$ cat src/rtl/retire_multi_pkg.sv
// Shared types and default sizes for the retire unit and its reorder buffer.
package retire_multi_pkg;
    localparam int ROB_DEPTH_DEF         = 16;
    localparam int RETIRE_WIDTH_DEF      = 2;
    localparam int WB_PORTS_DEF          = 2;
    localparam int PHY_RF_ADDR_WIDTH_DEF = 6;
    localparam int DATA_WIDTH_DEF        = 32;
    localparam int ROB_AW_DEF            = $clog2(ROB_DEPTH_DEF);

    typedef logic [ROB_AW_DEF-1:0] rob_addr_t;

    typedef enum logic [1:0] {
        ROB_STATE_FREE    = 2'd0,
        ROB_STATE_PENDING = 2'd1,
        ROB_STATE_DONE    = 2'd2
    } rob_state_t;

    typedef struct packed {
        rob_state_t                       state;
        logic [PHY_RF_ADDR_WIDTH_DEF-1:0] dest;
        logic [DATA_WIDTH_DEF-1:0]        value;
    } rob_entry_t;
endpackage

$ cat src/rtl/retire_multi_if.sv
// Rename/writeback/retire bundle of the retire unit; master drives alloc/wb/flush.
interface retire_multi_if
    import retire_multi_pkg::*;
#(
    parameter int ROB_DEPTH         = ROB_DEPTH_DEF,
    parameter int RETIRE_WIDTH      = RETIRE_WIDTH_DEF,
    parameter int WB_PORTS          = WB_PORTS_DEF,
    parameter int PHY_RF_ADDR_WIDTH = PHY_RF_ADDR_WIDTH_DEF,
    parameter int DATA_WIDTH        = DATA_WIDTH_DEF
);
    localparam int AW = $clog2(ROB_DEPTH);

    logic                                  alloc_en;
    logic [PHY_RF_ADDR_WIDTH-1:0]          alloc_dest;
    logic [AW-1:0]                         rob_tail_ptr;
    logic                                  rob_full;
    logic                                  rob_empty;
    logic [WB_PORTS-1:0]                   wb_en;
    logic [WB_PORTS*AW-1:0]                wb_rob_addr;
    logic [WB_PORTS*DATA_WIDTH-1:0]        wb_value;
    logic [RETIRE_WIDTH-1:0]               ret_en;
    logic [RETIRE_WIDTH*PHY_RF_ADDR_WIDTH-1:0] ret_dest;
    logic [RETIRE_WIDTH*DATA_WIDTH-1:0]    ret_value;
    logic [RETIRE_WIDTH*AW-1:0]            ret_rob_addr;
    logic                                  flush;

    modport master (
        output alloc_en, alloc_dest, wb_en, wb_rob_addr, wb_value, flush,
        input  rob_tail_ptr, rob_full, rob_empty, ret_en, ret_dest, ret_value, ret_rob_addr
    );
    modport slave (
        input  alloc_en, alloc_dest, wb_en, wb_rob_addr, wb_value, flush,
        output rob_tail_ptr, rob_full, rob_empty, ret_en, ret_dest, ret_value, ret_rob_addr
    );
endinterface

$ cat src/rtl/retire_multi_retire_select.sv
// Prefix-DONE detector: lane i retires only if lanes 0..i are DONE and occupied.
module retire_multi_retire_select #(
    parameter int RETIRE_WIDTH = 2,
    parameter int CNT_W        = 5,
    parameter int NW           = $clog2(RETIRE_WIDTH + 1)
) (
    input  logic [RETIRE_WIDTH-1:0] done,
    input  logic [CNT_W-1:0]        count,
    output logic [RETIRE_WIDTH-1:0] ret_en,
    output logic [NW-1:0]           nret
);
    logic run;

    always_comb begin
        ret_en = '0;
        nret   = '0;
        run    = 1'b1;
        for (int i = 0; i < RETIRE_WIDTH; i++) begin
            run       = run && done[i] && (CNT_W'(i) < count);
            ret_en[i] = run;
            if (run) nret = nret + 1'b1;
        end
    end
endmodule

$ cat src/rtl/retire_multi.sv
// In-order multi-lane retire unit with integrated ROB.
// Optional QU_RETIRE_STATS_EN adds a saturating 32-bit retired-entry counter.
module retire_multi
    import retire_multi_pkg::*;
#(
    parameter int ROB_DEPTH         = ROB_DEPTH_DEF,
    parameter int RETIRE_WIDTH      = RETIRE_WIDTH_DEF,
    parameter int WB_PORTS          = WB_PORTS_DEF,
    parameter int PHY_RF_ADDR_WIDTH = PHY_RF_ADDR_WIDTH_DEF,
    parameter int DATA_WIDTH        = DATA_WIDTH_DEF
) (
    input  logic        clk,
    input  logic        rst,
`ifdef QU_RETIRE_STATS_EN
    output logic [31:0] ret_count,
`endif
    retire_multi_if.slave bus
);
    localparam int AW = $clog2(ROB_DEPTH);
    localparam int CW = AW + 1;
    localparam int NW = $clog2(RETIRE_WIDTH + 1);
    localparam int PW = PHY_RF_ADDR_WIDTH;
    localparam int DW = DATA_WIDTH;

    rob_state_t    state     [ROB_DEPTH];
    logic [PW-1:0] dest_mem  [ROB_DEPTH];
    logic [DW-1:0] value_mem [ROB_DEPTH];
    logic [AW-1:0] head, tail;
    logic [CW-1:0] count;

    logic [AW-1:0]           lane_idx [RETIRE_WIDTH];
    logic [RETIRE_WIDTH-1:0] done;
    logic [RETIRE_WIDTH-1:0] ret_en;
    logic [NW-1:0]           nret;
    logic                    full, alloc_ok;

    // Fullness comes from the registered count, so a same-cycle retire never frees a slot early.
    assign full     = (count == CW'(ROB_DEPTH));
    assign alloc_ok = bus.alloc_en && !full;

    assign bus.rob_full     = full;
    assign bus.rob_empty    = (count == '0);
    assign bus.rob_tail_ptr = tail;
    assign bus.ret_en       = ret_en;

    always_comb begin
        done             = '0;
        bus.ret_dest     = '0;
        bus.ret_value    = '0;
        bus.ret_rob_addr = '0;
        for (int i = 0; i < RETIRE_WIDTH; i++) begin
            lane_idx[i]                  = head + AW'(i);
            done[i]                      = (state[lane_idx[i]] == ROB_STATE_DONE);
            bus.ret_dest[i*PW +: PW]     = dest_mem[lane_idx[i]];
            bus.ret_value[i*DW +: DW]    = value_mem[lane_idx[i]];
            bus.ret_rob_addr[i*AW +: AW] = lane_idx[i];
        end
    end

    retire_multi_retire_select #(
        .RETIRE_WIDTH (RETIRE_WIDTH),
        .CNT_W        (CW),
        .NW           (NW)
    ) u_select (
        .done   (done),
        .count  (count),
        .ret_en (ret_en),
        .nret   (nret)
    );

    always_ff @(posedge clk or negedge rst) begin
        if (!rst) begin
            head  <= '0;
            tail  <= '0;
            count <= '0;
            for (int e = 0; e < ROB_DEPTH; e++) state[e] <= ROB_STATE_FREE;
        end else if (bus.flush) begin
            head  <= '0;
            tail  <= '0;
            count <= '0;
            for (int e = 0; e < ROB_DEPTH; e++) state[e] <= ROB_STATE_FREE;
        end else begin
            for (int i = 0; i < RETIRE_WIDTH; i++)
                if (ret_en[i]) state[lane_idx[i]] <= ROB_STATE_FREE;
            for (int p = 0; p < WB_PORTS; p++)
                if (bus.wb_en[p] && state[bus.wb_rob_addr[p*AW +: AW]] == ROB_STATE_PENDING)
                    state[bus.wb_rob_addr[p*AW +: AW]] <= ROB_STATE_DONE;
            if (alloc_ok) state[tail] <= ROB_STATE_PENDING;
            head  <= head + AW'(nret);
            tail  <= tail + AW'(alloc_ok);
            count <= count + CW'(alloc_ok) - CW'(nret);
        end
    end

    // Payload storage is unreset; the state array alone decides validity. Later ports win.
    always_ff @(posedge clk) begin
        if (alloc_ok) dest_mem[tail] <= bus.alloc_dest;
        for (int p = 0; p < WB_PORTS; p++)
            if (bus.wb_en[p] && state[bus.wb_rob_addr[p*AW +: AW]] == ROB_STATE_PENDING)
                value_mem[bus.wb_rob_addr[p*AW +: AW]] <= bus.wb_value[p*DW +: DW];
    end

`ifdef QU_RETIRE_STATS_EN
    always_ff @(posedge clk or negedge rst) begin
        if (!rst)
            ret_count <= '0;
        else if (ret_count > 32'hFFFF_FFFF - 32'(nret))
            ret_count <= '1;
        else
            ret_count <= ret_count + 32'(nret);
    end
`endif
endmodule

$ cat src/flat_wrapper.sv
// flat-port wrapper written by rule: the top's interface ports become plain ports
module retire_multi_flat import retire_multi_pkg::*;
#(
    parameter int ROB_DEPTH         = ROB_DEPTH_DEF,
    parameter int RETIRE_WIDTH      = RETIRE_WIDTH_DEF,
    parameter int WB_PORTS          = WB_PORTS_DEF,
    parameter int PHY_RF_ADDR_WIDTH = PHY_RF_ADDR_WIDTH_DEF,
    parameter int DATA_WIDTH        = DATA_WIDTH_DEF
)
  (clk, rst, bus_alloc_en, bus_alloc_dest, bus_wb_en, bus_wb_rob_addr, bus_wb_value, bus_flush, bus_rob_tail_ptr, bus_rob_full, bus_rob_empty, bus_ret_en, bus_ret_dest, bus_ret_value, bus_ret_rob_addr);
  retire_multi_if #(.ROB_DEPTH(ROB_DEPTH), .RETIRE_WIDTH(RETIRE_WIDTH), .WB_PORTS(WB_PORTS), .PHY_RF_ADDR_WIDTH(PHY_RF_ADDR_WIDTH), .DATA_WIDTH(DATA_WIDTH)) bus_i ();
  input  logic clk;
  input  logic rst;
  input wire logic [$bits(bus_i.alloc_en)-1:0] bus_alloc_en;
  input wire logic [$bits(bus_i.alloc_dest)-1:0] bus_alloc_dest;
  input wire logic [$bits(bus_i.wb_en)-1:0] bus_wb_en;
  input wire logic [$bits(bus_i.wb_rob_addr)-1:0] bus_wb_rob_addr;
  input wire logic [$bits(bus_i.wb_value)-1:0] bus_wb_value;
  input wire logic [$bits(bus_i.flush)-1:0] bus_flush;
  output wire logic [$bits(bus_i.rob_tail_ptr)-1:0] bus_rob_tail_ptr;
  output wire logic [$bits(bus_i.rob_full)-1:0] bus_rob_full;
  output wire logic [$bits(bus_i.rob_empty)-1:0] bus_rob_empty;
  output wire logic [$bits(bus_i.ret_en)-1:0] bus_ret_en;
  output wire logic [$bits(bus_i.ret_dest)-1:0] bus_ret_dest;
  output wire logic [$bits(bus_i.ret_value)-1:0] bus_ret_value;
  output wire logic [$bits(bus_i.ret_rob_addr)-1:0] bus_ret_rob_addr;
  assign bus_i.alloc_en = bus_alloc_en;
  assign bus_i.alloc_dest = bus_alloc_dest;
  assign bus_i.wb_en = bus_wb_en;
  assign bus_i.wb_rob_addr = bus_wb_rob_addr;
  assign bus_i.wb_value = bus_wb_value;
  assign bus_i.flush = bus_flush;
  assign bus_rob_tail_ptr = bus_i.rob_tail_ptr;
  assign bus_rob_full = bus_i.rob_full;
  assign bus_rob_empty = bus_i.rob_empty;
  assign bus_ret_en = bus_i.ret_en;
  assign bus_ret_dest = bus_i.ret_dest;
  assign bus_ret_value = bus_i.ret_value;
  assign bus_ret_rob_addr = bus_i.ret_rob_addr;
  retire_multi #(.ROB_DEPTH(ROB_DEPTH), .RETIRE_WIDTH(RETIRE_WIDTH), .WB_PORTS(WB_PORTS), .PHY_RF_ADDR_WIDTH(PHY_RF_ADDR_WIDTH), .DATA_WIDTH(DATA_WIDTH)) u_core (.clk(clk), .rst(rst), .bus(bus_i));
endmodule
$ cat config.mk
export PLATFORM = ihp-sg13g2
export DESIGN_NAME = retire_multi_flat
export DESIGN_NICKNAME = d
export VERILOG_FILES = /design/src/rtl/retire_multi_pkg.sv /design/src/rtl/retire_multi_if.sv /design/src/rtl/retire_multi_retire_select.sv /design/src/rtl/retire_multi.sv /design/src/flat_wrapper.sv
export SDC_FILE = /design/constraint.sdc
export NUM_CORES = 1
export LEC_CHECK = 0
export ABC_CLOCK_PERIOD_IN_PS = 2000
export BUFFER_PORTS_ARGS = -buffer_cell sg13g2_buf_4
export CELL_PAD_IN_SITES_DETAIL_PLACEMENT = 1
export CELL_PAD_IN_SITES_GLOBAL_PLACEMENT = 2
export CORE_UTILIZATION = 25
export DETAILED_ROUTE_END_ITERATION = 6
export GPL_TIMING_DRIVEN = 0
export PLACE_DENSITY = 0.64
export SLEW_MARGIN = 5
export SYNTH_ARGS = -nofsm -noshare
export SYNTH_HDL_FRONTEND = slang
export SYNTH_SLANG_ARGS = --single-unit
$ cat constraint.sdc
create_clock -name clk -period 2 [get_ports clk]
set_input_delay 0.5 -clock clk [delete_from_list [all_inputs] [get_ports clk]]
set_output_delay 0.5 -clock clk [all_outputs]
set_load 0.03 [all_outputs]
# Word level (Yosys, flattened, before mapping)
# Memory sizes are Yosys's and may differ from the RTL's.
# Index checks and enable logic that the tools add are counted.
# op_classes
add_sub_neg,6
n_lt_le_gt_ge,12
eq_ne,5
mux,43
bitwise,18
reduce_logical,13
# ops
cell,n
$mux 32,10
$and 32x32->32,2
$not 32->32,2
$and 16x16->16,3
$not 16->16,3
$or 16x16->16,3
$demux 2 s4,5
$bmux 2 s4,4
$mux 2,14
$ge 5x5->1 const B,5
$lt 5x1->1 const B,5
$not 4->5,5
$logic_and 1x1->1,11
$lt 1x5->1 const A,2
$mux 4,2
$mux 1,7
$add 5x1->5,1
$eq 5x5->1 const B,1
$logic_not 5->1,1
$mux 5,1
$sub 5x2->5,1
$add 4x1->4,1
$add 4x1->4 const B,1
$add 4x2->4,1
other kinds (4),6
# totals
reg_bits,45
ram_bits,608
input_bits,84
output_inout_bits,92
memories,2
# mem_list
memory,depth,width,read_ports,rd_ports_with_merged_regs,write_ports,line_no,rtl
u_core.value_mem,16,32,2,0,2,retire_multi.sv:27,logic [DW-1:0] value_mem [ROB_DEPTH];
u_core.dest_mem,16,6,2,0,1,retire_multi.sv:26,logic [PW-1:0] dest_mem [ROB_DEPTH];

# Longest topological paths before layout
# depth
depth_word,21
ltp_mapped,12
mapped_depth_nobuf,8

# Cells and area by module
# From an unflattened synthesis, not the netlist that was laid out.
# unflattened
cells_unflattened,3904
area_unflattened_um2,75872.3
# by_module_without_submodules
mod,instances,cells_per_inst,area_per_inst_um2
retire_multi,1,3893,75765.3
retire_multi_retire_select,1,11,107.0

# Least setup slack after synthesis
# No wires, ideal clock.
# synth_path
path_kind,reg-to-output
from,register u_core.head[1]
to,output bus_ret_dest[7]
t_arrival_ns,1.553
t_required_ns,1.500
path_slack_ns,-0.053
stages_incl_launch_ff,9
cell_sequence,dfrbpq_1 -> buf_16 -> buf_16 -> buf_8 -> buf_4 -> buf_4 -> buf_4 -> mux4_1 -> mux4_1
# synth_via
elab_chain_cells,2
# synth_lines
element,line_no,rtl
"start, declared",retire_multi.sv:28,"logic [AW-1:0] head, tail;"
"start signal, assigned",retire_multi.sv:89,head <= head + AW'(nret);
$add 4x1->4,retire_multi.sv:52,lane_idx[i] = head + AW'(i);
$mem_v2 16x6,-,
"end, declared",flat_wrapper.sv:24,output wire logic [$bits(bus_i.ret_dest)-1:0] bus_ret_dest;
# Every way passes these cells.

# Worst setup path after layout
# layout_path
from,register u_core.head[1]
to,output bus_ret_value[47]
# layout_via
elab_chain_cells,2
# layout_lines
element,line_no,rtl
$add 4x1->4,retire_multi.sv:52,
$mem_v2 16x32,-,
"end, declared",flat_wrapper.sv:25,output wire logic [$bits(bus_i.ret_value)-1:0] bus_ret_value;
# Every way passes these cells.

==> metrics.md <==
| Metric | Value |
|---|---|
| Maximum fanout encountered on the critical timing path | `5` |
| Number of instances in the placed design | `5,619` |
| Power after layout | `36.23 mW` |
| Avg Inst Size Synth | `16.84 um^2` |
| Count of hold-fix buffers inserted at cts | `0` |
| Min cycle time layout | `a little under 3 ns` |
| Count of antenna-violating nets left after detailed routing | `0` |
| Utilization of the core after routing | `0.3310` |
| Worst hold path class | `reg -> reg` |
| Max Clock Freq | `0.3445 GHz` |
| Endpoint of the lowest-slack register-to-register path | `u_core.count[4]$_DFF_PN0_` |
| Placed inst area | `84,440 um^2` |
| Sequential share of the synthesized area | `0.4238` |
| Relative area change from synthesis to final layout | `31.07%` |
| Initial antenna violation count | `5` |
| Mapped Area | `roughly 75,000 um^2` |
| Number of global-route vias before repair | `41,020` |
| Critical path arrival | `2.40 ns` |
| Top FF cell, synth | `dfrbpq_1` |
| Setup Viol. Count Final | `250` |
| Required time of the worst setup path | `1.50 ns` |
| Pre-antenna DRT Iters | `5` |
| Wire length of the first global-routing pass | `461.3 mm` |
| Pwr dens | `between 300 and 400 nW/um^2` |
| Place WS | `-4.016 ns` |
| Nets | `5,987` |
| Via/cell ratio | `7.007` |
| Maximum level of the CTS H-tree | `4` |
| Cell occurring most often along the worst timing path | `buf_16` |
| Most common library cell in the layout ignoring fill and taps | `nand2_1` |
| Detailed placer's ending HPWL | `around 290 mm` |
| Register-to-register setup slack | `-0.61 ns` |
| Maximum single-stage delay on the critical path | `0.39 ns` |
| Clk slew on worst S/H paths | `0.03 ns` |
| Kind of launch point of the worst setup path | `flip-flop` |
| Final Instance Area | `98,940 um^2` |
| Pins over their fanout limit | `1` |
| R2R cell count | `25` |
| Final weighted congestion in routability-driven placement | `0.5401` |
| Setup repair after global routing missed its margin | `yes` |
| Distinct cell type count of the synthesized netlist | `40` |
| R2r startpoint | `u_core.head[1]$_DFF_PN0_` |
| Maximum number of pins on one net before global-route repair | `17` |
| Relative slew margins | `0.7550` |
| Core Region | `approximately 300,000 um^2` |
| Mean routed wirelength per cell | `60.72 um` |
| Setup crit end kind | `output port` |
| Cell-by-cell listing of the critical path | `buf_16, buf_16, buf_16, buf_16, buf_16, buf_16, buf_16, mux4_1, mux2_2, o21ai_1, o21ai_1, buf_4` |
| Most frequent cells in the layout | `650 x nand2_1, 649 x dfrbpq_1, 623 x o21ai_1, 608 x tiehi, 574 x a21oi_1` |
| Crit. Startpoint | `u_core.head[1]$_DFF_PN0_` |
| # clock sinks | `653` |
| IR drop worst, VDD | `0.02335 V` |
| Maximum number of buffers from clock root to sink | `3` |
| Critical setup path kind | `reg -> out` |
| Final Cycle Share | `1.452` |
| Least-Margin Pin Slew | `0.6143 ns` |
| Total of flip-flops plus latches after synthesis | `653` |
| Worst Hold Slack | `roughly 0.32 ns` |
| Clock tree from TritonCTS | `built` |
| YS warnings | `1` |
| Status | `finished with violations` |
| I/O Buffers | `98` |
| Final hold violation count | `0` |
| Synthesized instance count | `4,483` |
| Fin Clk Skew | `~0.019 ns` |
| Violated checks | `max-fanout violations, negative setup slack` |
| Root buffer cell | `buf_16` |
| Die X-Extent | `584.5 um` |
| Final wirelength | `359.4 mm` |
| CTS Buf Count | `99` |
| Leakage power | `~13,000 nW` |
| Fraction of layout instances using a drive strength above 1 | `0.1592` |
| Number of placed I/O pins | `176` |
| Std-Cell Rows | `144` |
| Tapcells inserted | `0` |
| Aggregate negative setup slack | `-62.72 ns` |
| Number of max-cap violations | `0` |
| Critical path's slowest cell | `o21ai_1` |
| Initial core utilization | `0.2525` |
| Finished Layout Cells | `slightly below 6,000` |
| Capture point of the worst path | `bus_ret_value[47]` |
| Clk Latency, worst-skew pair | `a little under 0.4 ns` |
| Die Height | `584.5 um` |
| Final worst-path setup slack | `-0.9031 ns` |
| Iteration-0 DRC Markers | `between 3,000 and 4,000` |
| GRT Residual Overflow | `0` |
| Vias | `41,470` |
| Drc violations | `0` |
| Area of the die | `341,600 um^2` |
| Number of max-slew violations in the final report | `0` |
| Combined global-route utilization of all metal layers | `0.1320` |
## repair_timing
item                                    in CTS  in global routing
gates cloned                                 0                  0
gates resized for setup                    823                186
setup buffers                              162                 71
pin swaps                                   64                 66
endpoints found under the setup margin     327                394
## cells in the mapped netlist (all sizes together), types with 34 or more instances
library cell / n / area share
nor2b: 522 / 0.063
nor3: 45 / 0.0057
mux4: 282 / 0.14
inv: 34 / 0.0027
a22oi: 36 / 0.0052
o21ai: 623 / 0.075
mux2: 173 / 0.042
and2: 36 / 0.0044
nand3: 38 / 0.0046
dfrbpq: 653 / 0.42
a21oi: 600 / 0.072
buf: 574 / 0.070
nor2: 85 / 0.0083
nand2: 669 / 0.064
## registers in the layout, indices dropped and copies added, names as in the netlist
signal                   cells
u_core.value_mem           512
u_core.dest_mem             96
u_core.state                32
u_core.bus.rob_tail_ptr      4
u_core.count                 5
u_core.head                  4
## area by class of cell
class / instances / area, um^2
fill: 20840 / 200000
sequential: 653 / 32000
tie: 608 / 4413
clock buffer: 113 / 5126
antenna: 1 / 5.443
timing repair buffer: 721 / 11880
inverter: 34 / 241.3
clock inverter: 2 / 12.70
buffer: 565 / 6853
multi-input combinational: 3221 / 38410
## layer usage
layer / GRT usage / routed length [um]
Metal2: 0.2925 / 164500
Metal3: 0.2211 / 166000
Metal4: 0.01776 / 25460
Metal5: 0.003461 / 3385
## worst max-delay path: cells and delay by family (launching register included)
family	cells	cell delay, ns
AO/OA/AOI/OAI	2	0.45
buffers and inverters	8	0.80
multiplexers	2	0.54
flip-flops	1	0.22
## power by group
group / internal [mW] / switching (mW) / total, mW
Sequential: 18.7 / 0.510 / 19.2
Combinational: 1.87 / 2.21 / 4.08
Clock: 8.21 / 4.71 / 12.9
Total: 28.8 / 7.43 / 36.2
## cell families (layout without fill, tap and decap cells)
logic type      Yosys count  count (layout)  share of synthesized area
buf+inv                 608            1435                    0.07224
mux                     455             455                     0.1839
other cells               1             609                 0.00009615
flops                   653             653                     0.4238
compound gates         1283            1283                     0.1570
simple gates           1474            1474                     0.1612
xor+xnor                  9               9                   0.001731
## how the worst min path moves through the flow
| stage | from | endpoint | slack, ns | depth (start not counted) |
|---|---|---|---|---|
| detailed placement | u_core.state[27]$_DFF_PN0_ | u_core.state[27]$_DFF_PN0_ | 0.31 | 2 |
| floorplan | u_core.state[9]$_DFF_PN0_ | u_core.state[9]$_DFF_PN0_ | 0.29 | 2 |
| global route | bus_alloc_dest[3] | u_core.dest_mem[12][3]$_DFFE_PP_ | 0.27 | 2 |
| global placement | u_core.state[29]$_DFF_PN0_ | u_core.state[29]$_DFF_PN0_ | 0.30 | 2 |
| CTS | bus_wb_value[44] | u_core.value_mem[2][12]$_DFFE_PP_ | 0.27 | 3 |
| finish | u_core.state[28]$_DFF_PN0_ | u_core.state[28]$_DFF_PN0_ | 0.32 | 2 |
(Power assumes the default switching activity.)
